<file path="config.mk">
export PLATFORM = asap7
export DESIGN_NAME = if_fetch_stage
export DESIGN_NICKNAME = d
export VERILOG_FILES = /design/src/rtl/mips_defs_pkg.sv /design/src/rtl/if_fetch_stage_npc_mux.sv /design/src/rtl/if_fetch_stage.sv
export SDC_FILE = /design/constraint.sdc
export NUM_CORES = 1
export LEC_CHECK = 0
export BUFFER_PORTS_ARGS = -buffer_cell BUFx2_ASAP7_75t_R
export CORE_MARGIN = 1.5
export CORE_UTILIZATION = 35
export CORNER = BC
export CTS_CLUSTER_SIZE = 20
export DETAILED_ROUTE_END_ITERATION = 6
export PLACE_DENSITY_LB_ADDON = 0.25
export SLEW_MARGIN = 20
export SYNTH_ARGS = -nofsm -noshare
export SYNTH_HDL_FRONTEND = slang
export SYNTH_SLANG_ARGS = --single-unit
</file>
<file path="constraint.sdc">
# times in ps, capacitances in fF
create_clock -name clk -period 500 [get_ports clk]
set_input_delay 50 -clock clk [delete_from_list [all_inputs] [get_ports clk]]
set_output_delay 50 -clock clk [all_outputs]
set_load 2 [all_outputs]
</file>
<file path="src/rtl/mips_defs_pkg.sv">
// Shared constants and types for the MIPS front end.
package mips_defs;

  localparam logic [31:0] RESET_PC_DEF   = 32'hBFC0_0000;
  localparam logic [31:0] EXC_VECTOR_DEF = 32'hBFC0_0380;
  localparam logic [31:0] NOP_INSTR      = 32'h0000_0000;

  // BOOT issues the reset-vector read; RUN is normal sequencing.
  typedef enum logic {
    ST_BOOT = 1'b0,
    ST_RUN  = 1'b1
  } fetch_state_e;

  // Instruction addresses must be word aligned.
  function automatic logic is_word_aligned(input logic [31:0] addr);
    return (addr[1:0] == 2'b00);
  endfunction

endpackage

</file>
<file path="src/rtl/if_fetch_stage_npc_mux.sv">
// Next-PC priority select: boot, exception, ERET, stall, branch, sequential.
module npc_mux
  import mips_defs::*;
#(
  parameter logic [31:0] RESET_PC   = RESET_PC_DEF,
  parameter logic [31:0] EXC_VECTOR = EXC_VECTOR_DEF
) (
  input  logic        i_boot,
  input  logic        i_exc_flush,
  input  logic        i_eret_flush,
  input  logic        i_en,
  input  logic        i_branch_taken,
  input  logic [31:0] i_branch_target,
  input  logic [31:0] i_epc,
  input  logic [31:0] i_pc,
  output logic [31:0] o_npc
);

  // Priority chain; flushes beat a stall, and a stalled branch is dropped
  // because ID holds it and will present it again.
  always_comb begin
    // NOTE: o_npc gets a default before any branch so no path can leave it
    // unassigned and infer a latch.
    o_npc = i_pc + 32'd4;
    if (i_boot)              o_npc = RESET_PC;
    else if (i_exc_flush)    o_npc = EXC_VECTOR;
    else if (i_eret_flush)   o_npc = i_epc;
    else if (!i_en)          o_npc = i_pc;
    else if (i_branch_taken) o_npc = i_branch_target;
  end

endmodule

</file>
<file path="src/rtl/if_fetch_stage.sv">
// Instruction-fetch stage: owns pc_F, drives the synchronous instruction
// SRAM with the next PC and produces the IF/ID payload.
module if_fetch_stage
  import mips_defs::*;
#(
  parameter logic [31:0] RESET_PC   = RESET_PC_DEF,
  parameter logic [31:0] EXC_VECTOR = EXC_VECTOR_DEF
) (
  input  logic        clk,
  input  logic        rst,
  input  logic        En,
  input  logic        Branch_Taken,
  input  logic [31:0] Branch_Target,
  input  logic        Is_Branch_D,
  input  logic        Exc_Flush,
  input  logic        Eret_Flush,
  input  logic [31:0] EPC,
  input  logic [31:0] inst_sram_rdata,
  output logic        inst_sram_en,
  output logic [3:0]  inst_sram_wen,
  output logic [31:0] inst_sram_addr,
  output logic [31:0] inst_sram_wdata,
  output logic [31:0] Instr_F,
  output logic [31:0] N_PC4_D,
  output logic [31:0] N_PC8_D,
  output logic [31:0] N_debug_pc_D,
  output logic        PC_EXC_IF,
  output logic        Delay_Next,
  output logic        flush_FD
);

  fetch_state_e r_state;
  fetch_state_e w_state_next;
  logic [31:0]  r_pc_f;
  logic         r_fetch_valid;
  logic [31:0]  w_npc;
  logic         w_boot;
  logic         w_redirect;

  assign w_boot     = (r_state == ST_BOOT);
  assign w_redirect = Exc_Flush | Eret_Flush;

  npc_mux #(
    .RESET_PC   (RESET_PC),
    .EXC_VECTOR (EXC_VECTOR)
  ) u_npc_mux (
    .i_boot          (w_boot),
    .i_exc_flush     (Exc_Flush),
    .i_eret_flush    (Eret_Flush),
    .i_en            (En),
    .i_branch_taken  (Branch_Taken),
    .i_branch_target (Branch_Target),
    .i_epc           (EPC),
    .i_pc            (r_pc_f),
    .o_npc           (w_npc)
  );

  // FSM next state: BOOT lasts exactly one cycle, RUN is terminal.
  always_comb begin
    w_state_next = r_state;
    if (r_state == ST_BOOT) w_state_next = ST_RUN;
  end

  // PC, state and fetch-valid registers; reset discards any in-flight read.
  always_ff @(posedge clk or negedge rst) begin
    if (!rst) begin
      r_state       <= ST_BOOT;
      r_pc_f        <= RESET_PC;
      r_fetch_valid <= 1'b0;
    end else begin
      // NOTE: state registers use non-blocking assignments so every flop
      // samples pre-edge values regardless of statement order.
      r_state       <= w_state_next;
      r_pc_f        <= w_npc;
      r_fetch_valid <= w_boot ? 1'b1 : !w_redirect;
    end
  end

  // SRAM request: address is the next PC; misaligned addresses issue no read.
  assign inst_sram_addr  = w_npc;
  assign inst_sram_en    = rst && is_word_aligned(w_npc);
  assign inst_sram_wen   = 4'b0000;
  assign inst_sram_wdata = 32'h0000_0000;

  // IF/ID payload for the instruction at pc_F.
  assign PC_EXC_IF    = !is_word_aligned(r_pc_f);
  assign Instr_F      = (r_fetch_valid && !PC_EXC_IF) ? inst_sram_rdata : NOP_INSTR;
  assign N_debug_pc_D = r_pc_f;
  assign N_PC4_D      = r_pc_f + 32'd4;
  assign N_PC8_D      = r_pc_f + 32'd8;
  assign flush_FD     = w_boot | w_redirect;
  assign Delay_Next   = Is_Branch_D && (r_state == ST_RUN) && !flush_FD;

endmodule

</file>
==> results of run 1 <==
[layer usage]
layer,wire (um),vias to the layer above,global-route usage (%),part of all wire (%)
M1,-,2078,-,-
M2,782,3068,22.5,35
M3,959,621,19.8,43
M4,335,151,5.33,15
M5,129,0,3.49,5.8
M6,0,0,0,0
M7,0,-,0,0
[state kept, by name, indices dropped and copies added (netlist names)]
signal / cells
r_fetch_valid: 1
N_debug_pc_D: 32
r_state: 1
[synth_stat cells]
| cell | n | area share (%) |
|---|---|---|
| TIELOx1 | 1 | 0.079 |
| INVx1 | 40 | 3.2 |
| OA22x2 | 5 | 1.3 |
| OR3x2 | 2 | 0.37 |
| NOR3x1 | 3 | 0.87 |
| AND3x1 | 8 | 1.3 |
| OR5x1 | 7 | 1.5 |
| DFFASRHQNx1 | 34 | 23 |
| AO21x1 | 26 | 4.1 |
| BUFx6f | 1 | 0.26 |
| BUFx3 | 2 | 0.32 |
| AND4x1 | 1 | 0.18 |
| OA31x2 | 1 | 0.40 |
| NOR2x1 | 18 | 2.9 |
| AOI221x1 | 2 | 0.74 |
| AOI21x1 | 9 | 1.9 |
| TIEHIx1 | 1 | 0.079 |
| OR3x1 | 27 | 4.3 |
| BUFx2 | 74 | 9.8 |
| AO22x1 | 5 | 1.2 |
| OA21x2 | 32 | 5.9 |
| AO221x1 | 24 | 6.3 |
| OR2x2 | 18 | 2.9 |
| AOI22x1 | 1 | 0.26 |
| OA211x2 | 16 | 3.4 |
| XNOR2x2 | 21 | 6.1 |
| AOI211x1 | 2 | 0.63 |
| AO32x1 | 2 | 0.42 |
| OR4x1 | 19 | 3.5 |
| XNOR2x1 | 3 | 0.95 |
| XOR2x2 | 2 | 0.58 |
| INVx2 | 1 | 0.11 |
| OAI21x1 | 9 | 1.9 |
| AND2x2 | 48 | 7.6 |
| NAND2x1 | 9 | 1.4 |
[final cells by class]
class | instances | area [sq um] | area share [%]
Inverter | 41 | 1.81 | 2.40
Multi-Input combinational cell | 320 | 34.7 | 46.0
Tie cell | 71 | 3.11 | 4.12
Timing Repair Buffer | 267 | 19.5 | 25.8
Sequential cell | 34 | 12.9 | 17.1
Clock buffer | 6 | 0.685 | 0.909
Tap cell | 92 | 2.68 | 3.56
Clock inverter | 1 | 0.0729 | 0.0967
[worst paths after layout]
check / from / end
worst max register to register: N_debug_pc_D[2] / N_debug_pc_D[17]
worst min register to register: r_state / r_fetch_valid
worst max-delay path: N_debug_pc_D[3] / N_PC8_D[25]
max in group asynchronous: rst / N_debug_pc_D[31]
min in group asynchronous: rst / N_debug_pc_D[30]
worst min-delay path: EPC[25] / N_debug_pc_D[25]
[worst reg2reg max path: stages (launching register included)]
cell and delay (ps):
DFFASRHQNx1 71, OR5x1 56, OR3x1 45, OR3x1 35, AOI211x1 13, OA21x2 20
[metrics by stage]
| stage | power, mW | util, % |
|---|---|---|
| floorplan | 0.186 | - |
| global placement | 0.237 | 48.0 |
| detailed placement | 0.238 | 48.0 |
| CTS | 0.309 | 48.5 |
| global route | 0.320 | 48.5 |
| finish | 0.308 | 48.5 |
[cells by family (layout without fill, tap and decap cells)]
kind of cell	after synthesis	after routing	share of synthesized area (%)
other	2	71	0.158
buffers and inverters	118	315	13.6
AO/OA/AOI/OAI	134	134	28.5
flip-flops	34	34	23.3
XOR/XNOR	26	26	7.63
AND/OR/NAND/NOR	160	160	26.7
[power groups by stage]
stage | combinational, mW | sequential [mW] | clock [mW]
final | 0.146 | 0.0905 | 0.0714
after global routing | 0.153 | 0.0909 | 0.0756
after CTS | 0.147 | 0.0903 | 0.0725
after detailed placement | 0.146 | 0.0922 | 0
after global placement | 0.145 | 0.0921 | 0
after floorplan | 0.100 | 0.0860 | 0
[placed cells by master, fill, tap and decap left out, types with 19 or more instances in the layout]
master,n
OR3x1,27
BUFx2,266
INVx1,40
AO221x1,24
AND2x2,48
OA21x2,32
TIEHIx1,35
AO21x1,26
DFFASRHQNx1,34
TIELOx1,36
XNOR2x2,21
OR4x1,19
==> impl_metrics.toml, run 1 <==
[clocking]
cts_resized = 0
holdBufCountCts = 0
cts_setup_buffers = 0
clock-root-buffer = "BUFx4"
clk_latency_ps = 42
cts.sinks = 34
clk_pin_slew_ps = 17
cts_buffers = 5
clk_path_buf_depth = 2
htree_levels = 2
cts_tree = "built"

[die]
dieArea_sq_um = 242
ioPinCount = 303
die_w_um = 15.6
dieHeight_um = 15.6
rows = 46
start_util_pct = 35.5
core_sq_um = 156

[sta]
period_share_pct = 70.0
clock_skew_ps = 2.46
rsz0062_at_grt = "false"
max-slew-margin-rel_pct = 45.9
timing.final.ws_setup_ps = 150
slew_violations = 0
final_hold_viol_count = 0
tightestPinTransition_ps = 173
finalSetupViolations = 0
tns_ps = 0
post-route-min-period_ps = 350
max_freq_mhz = 2860
timing.hold.ws_ps = 21.4

[route]
drtIter0Drc = 203
routedWlPerCell_um = 2.65
num_vias = 5918
remaining_drc_errors = 0
wl_mm = 2.21
vias_per_cell = 7.11
first_pass_iters = 4
ant_nets = 0

[cells_and_area]
fillers = 891
antenna_cells = 0
nets = 843
fin_area_sq_um = 75.4
drive_above_1_share_pct = 56.8
area_growth_syn_to_layout_pct = 36.6
fin_cells = 832

[yosys]
yosysSeqAreaShare_pct = 23.3
synthesis.instances = 474
yosysUniqueCellTypes = 35
avgSynthCellArea_sq_um = 0.116
yosysWarnings = 1
ys_ff_latch = 34
synth_area_sq_um = 55.2

[global_route]
grt_max_degree = 36
grt_pass1_vias = 5500
grt_pass1_wl_mm = 3.20
grt.total_usage_pct = 10.5
grt_remaining_overflow = 0

[critical_path]
rrSetupSlack_ps = 247
critical_path_buf_inv_count = 1
crit_path_end_kind = "output pin"
worstPathMaxFanout = 11
arrival_ps = 300
crit_type = "flop to output pin"
worst_r2r_path_depth = 5
startpoint_type = "flop"
cp_cell_sequence = "OR4x1 > OR3x1 > OR2x2 > NOR3x1 > XNOR2x2 > BUFx2"
cp_slowest_cell = "DFFASRHQNx1"
cp_data_required_time_ps = 450
crit_family = "simple AND/OR/NAND/NOR gates"
crit_cells = 6
slowest_delay_ps = 66

[placed_design]
gp_congestion = 0.586
io_buffers = 266
placed_cells = 825
place_ws_ps = 191
place_area_sq_um = 74.7
dp_hpwl_mm = 1.81

[pwr]
clkPwrFrac_pct = 23.2
power_switching_mw = 0.122
power_leakage_nw = 44.3
p_comb_share_pct = 47.5
p_seq_share_pct = 29.3
switching_share_pct = 39.5
peakVddDrop_mv = 1.05
p_per_area_nw_per_um2 = 4090
internal_power_mw = 0.186

[worst_hold_path]
min_path_type = "primary input to flop"
worstHoldPathCells = 2

[job]
max-cap-violations = 0

[outcome]
outcome = "complete, no violations"
No activity file was read; power rests on OpenSTA's default activity.
==> run 2, diff against run 1 <==
Clock period 500 ps to 360 ps, I/O delays scaled along.
==> run 2 against run 1 <==
Net effect: die area did not move; power rose by 46%; sequential power up 38%; clock skew is 0.38 ps lower; clock power up 68%; sequential share of layout area decreased by 0.15 points; non-clock buffer count grew 5; register-to-register slack lost 140 ps; first-iteration DRC count shrank 39%; sequential cell count did not move; global-route usage up 0.16 points; critical path depth is the same; largest power group unchanged; highest routed layer unchanged.
==> impl_metrics.toml, run 2 (same netlist as run 1, synthesis figures left out) <==
[outcome]
outcome = "complete, no violations"

[sta]
tns_ps = 0
period_share_pct = 92.9
max-slew-margin-rel_pct = 59.4
timing.final.ws_setup_ps = 25.4
tightestPinTransition_ps = 130
slew_violations = 0
timing.hold.ws_ps = 7.77
finalSetupViolations = 0
final_hold_viol_count = 0
rsz0062_at_grt = "false"
max_freq_mhz = 2990
clock_skew_ps = 2.08
post-route-min-period_ps = 335

[cells_and_area]
final_common_cell = "BUFx2"
most-common-layout-cells = "267 x BUFx2, 48 x AND2x2, 40 x INVx1"
largest_register_ffs = 32
area_growth_syn_to_layout_pct = 37.8
nets = 848
antenna_cells = 0
drive_above_1_share_pct = 57.1

[critical_path]
startpoint_type = "flop"
crit_type = "flop to output pin"
worstPathMaxFanout = 11
arrival_ps = 299
crit_path_end_kind = "output pin"
cp_data_required_time_ps = 324

[clocking]
cts.sinks = 34
holdBufCountCts = 0
clk_pin_slew_ps = 16
htree_levels = 2
clk_path_buf_depth = 2
cts_resized = 0
cts_tree = "built"
clk_latency_ps = 43
cts_buffers = 5
cts_setup_buffers = 0
clock-root-buffer = "BUFx4"

[pwr]
p_per_area_nw_per_um2 = 5920
finalPower_mw = 0.450
power_leakage_nw = 44.9
peakVddDrop_mv = 1.79

[route]
wl_mm = 2.23
ant_nets = 0
dr_wl_m4_um = 331
drtIter0Drc = 123
num_vias = 5958
routedWlPerCell_um = 2.66
first_pass_iters = 4
remaining_drc_errors = 0
route.m3.wl_um = 988
drt-m2-wl_um = 766
vias_per_cell = 7.11

[die]
rows = 46
die_w_um = 15.6
ioPinCount = 303
dieArea_sq_um = 242
start_util_pct = 35.5
core_sq_um = 156
dieHeight_um = 15.6

[global_route]
grt_remaining_overflow = 0
grt_pass1_vias = 5403
grt.total_usage_pct = 10.6
grt_pass1_wl_mm = 3.21
grt_max_degree = 35

[placed_design]
dp_hpwl_mm = 1.84
io_buffers = 266
place_ws_ps = 75.3
gp_congestion = 0.601

[worst_hold_path]
min_path_type = "primary input to flop"

[job]
max-cap-violations = 0
run 2: where the power goes:
part / switching, mW / internal, mW / leakage (nW)
combinational: 0.103 / 0.103 / 40.3
sequential: 0.0147 / 0.110 / 3.83
clock: 0.0520 / 0.0678 / 0.805
run 2: worst max-delay path, stage by stage (launching register included):
cell,delay [ps]
DFFASRHQNx1,65
OR4x1,46
OR3x1,50
OR2x2,33
NOR3x1,15
XNOR2x2,27
BUFx2,15
run 2: path summary, 6_finish.rpt:
kind,from,end,slack [ps],depth (start not counted)
worst max-delay path,N_debug_pc_D[3],N_PC8_D[25],25,6
worst min-delay path,EPC[25],N_debug_pc_D[25],8,2
worst max register to register,N_debug_pc_D[3],N_debug_pc_D[18],110,5
worst min register to register,r_state,r_fetch_valid,55,2
max in group asynchronous,rst,N_debug_pc_D[31],297,2
min in group asynchronous,rst,N_debug_pc_D[12],22,2
run 2: layout make-up:
cell class | instances | area [sq um]
clock buffer | 8 | 0.991
fill | 892 | 79.5
inverter | 41 | 1.81
multi-input combinational | 320 | 34.7
sequential | 34 | 12.9
tap | 92 | 2.68
tie | 71 | 3.11
timing repair buffer | 272 | 19.9
run 2: routing by layer:
metal  vias to the layer above  share of wire [%]  global-route usage [%]
M3                         631                 44                    20.3
M4                         160                 15                    5.36
M6                           0                  0                       0
M2                        3078                 34                    22.2
M7                           -                  0                       0
M1                        2089                  -                       -
M5                           0                6.5                    4.19
run 2: stage by stage:
step / instances / util [%] / area, sq um
3_3_place_gp: 830 / 48.3 / 75.1
6_report: 838 / 48.9 / 76.1
4_1_cts: 838 / 48.9 / 76.1
5_1_grt: 838 / 48.9 / 76.1
2_1_floorplan: 543 / - / 58.2
3_5_place_dp: 830 / 48.3 / 75.1
==> run 3, diff against run 2 <==
Settings changed: CORE_UTILIZATION 35 to 44.
==> run 3 against run 2 <==
Net effect: maximum frequency is 0.46% lower; clock power about the same; global-route usage is 1.9 points higher; power increased by 0.59%; first-iteration DRC count increased by 20%; core utilization grew 12 points; wire length is 2.3% lower; via count shrank 0.20%; register-to-register slack hardly changed; setup slack worse by 1.6 ps; critical path type unchanged; largest power group unchanged; highest routed layer unchanged.
==> impl_metrics.toml, run 3 (same netlist as run 1, synthesis figures left out) <==
[outcome]
outcome = "complete, no violations"

[critical_path]
critical_path_buf_inv_count = 1
crit_family = "simple AND/OR/NAND/NOR gates"
cp_cell_sequence = "OR4x1 > OR3x1 > OR2x2 > NOR3x1 > XNOR2x2 > BUFx2"
crit_start = "N_debug_pc_D[3]"
cp-endpoint = "N_PC8_D[25]"
crit_type = "flop to output pin"
arrival_ps = 300
slowest_delay_ps = 65
rrSetupSlack_ps = 108
crit_path_end_kind = "output pin"
worst_r2r_path_depth = 5
startpoint_type = "flop"
cp_data_required_time_ps = 324
r2r-start = "N_debug_pc_D[3]"
timing.rr.end = "N_debug_pc_D[18]"
worstPathMaxFanout = 11
cp_slowest_cell = "DFFASRHQNx1"
crit_cells = 6

[placed_design]
place_area_sq_um = 74.8
gp_congestion = 0.628
dp_hpwl_mm = 1.79
io_buffers = 266
placed_cells = 820

[cells_and_area]
fin_area_sq_um = 75.8
final_common_cell = "BUFx2"
nets = 848
fillers = 698
largest_register_ffs = 32
area_growth_syn_to_layout_pct = 37.4
antenna_cells = 0
register_area_sq_um = 12.9
most-common-layout-cells = "266 x BUFx2, 48 x AND2x2, 40 x INVx1"
drive_above_1_share_pct = 57.1
fin_cells = 828
multi_input_area_sq_um = 34.7

[route]
num_vias = 5946
remaining_drc_errors = 0
drtIter0Drc = 148
wl_mm = 2.18
routedWlPerCell_um = 2.63
first_pass_iters = 4
vias_per_cell = 7.18
ant_nets = 0

[clocking]
holdBufCountCts = 0
cts_setup_buffers = 0
cts.sinks = 34
htree_levels = 2
clk_latency_ps = 43
clk_pin_slew_ps = 17
cts_tree = "built"
clock-root-buffer = "BUFx4"
cts_resized = 0
cts_buffers = 5
clk_path_buf_depth = 2

[sta]
final_hold_viol_count = 0
tns_ps = 0
max_freq_mhz = 2980
slew_violations = 0
finalSetupViolations = 0
tightestPinTransition_ps = 132
rsz0062_at_grt = "false"
clock_skew_ps = 2.10
max-slew-margin-rel_pct = 58.7
period_share_pct = 93.4
post-route-min-period_ps = 336
timing.hold.ws_ps = 6.85

[die]
ioPinCount = 303
dieArea_sq_um = 202
start_util_pct = 44.6
die_w_um = 14.2
rows = 41
core_sq_um = 124
dieHeight_um = 14.2

[pwr]
peakVddDrop_mv = 3.17
power_leakage_nw = 44.9
p_per_area_nw_per_um2 = 5970

[global_route]
grt_remaining_overflow = 0
grt_pass1_vias = 5499
grt_max_degree = 35
gr-usage-m4_pct = 7.22
grt.busiest_layer = "M2"
grt_util_m2_pct = 26.5
grt.total_usage_pct = 12.5
grt_use_m3_pct = 23.6
grt_pass1_wl_mm = 3.11

[worst_hold_path]
min_path_type = "primary input to flop"

[job]
max-cap-violations = 0
## run 3: through the flow
stage	setup slack, ps	power (mW)	utilization, %
6_report	23.9	0.453	61.3
5_1_grt	15.0	0.468	61.3
4_1_cts	26.1	0.454	61.3
3_5_place_dp	75.5	0.332	60.5
3_3_place_gp	79.3	0.331	60.5
2_1_floorplan	100	0.259	-
## run 3: area by class of cell
class,count,area share (%)
Multi-Input combinational cell,320,45.8
Timing Repair Buffer,272,26.3
Inverter,41,2.38
Clock buffer,8,1.36
Sequential cell,34,17.0
Tap cell,82,3.15
Tie cell,71,4.09
## run 3: layer usage
layer  routed length [um]  vias to the layer above  part of all wire (%)
M2                    736                     3048                    34
M6                      0                        0                     0
M5                    122                        0                   5.6
M3                    931                      663                    43
M4                    388                      146                    18
M1                      -                     2089                     -
M7                      0                        -                     0
## run 3: worst min-delay path by stage
stage | end | cells past startpoint | startpoint | slack, ps
finish | N_debug_pc_D[28] | 2 | EPC[28] | 7
global route | N_debug_pc_D[2] | 2 | EPC[2] | 4
CTS | N_debug_pc_D[28] | 2 | EPC[28] | 6
detailed placement | N_debug_pc_D[15] | 2 | EPC[15] | 53
global placement | N_debug_pc_D[15] | 2 | EPC[15] | 52
floorplan | N_debug_pc_D[22] | 0 | rst | 10
## run 3: where the power goes
group	internal [mW]	switching (mW)	total, mW
combinational	0.103	0.103	0.205
sequential	0.110	0.0149	0.125
clock	0.0705	0.0523	0.123
total	0.283	0.170	0.453
## run 3: worst reg2reg max path, stage delays in order, from the launching register on
cell	delay [ps]
DFFASRHQNx1	65
OR4x1	47
OR5x1	52
NOR2x1	26
OA21x2	23
AND4x1	24
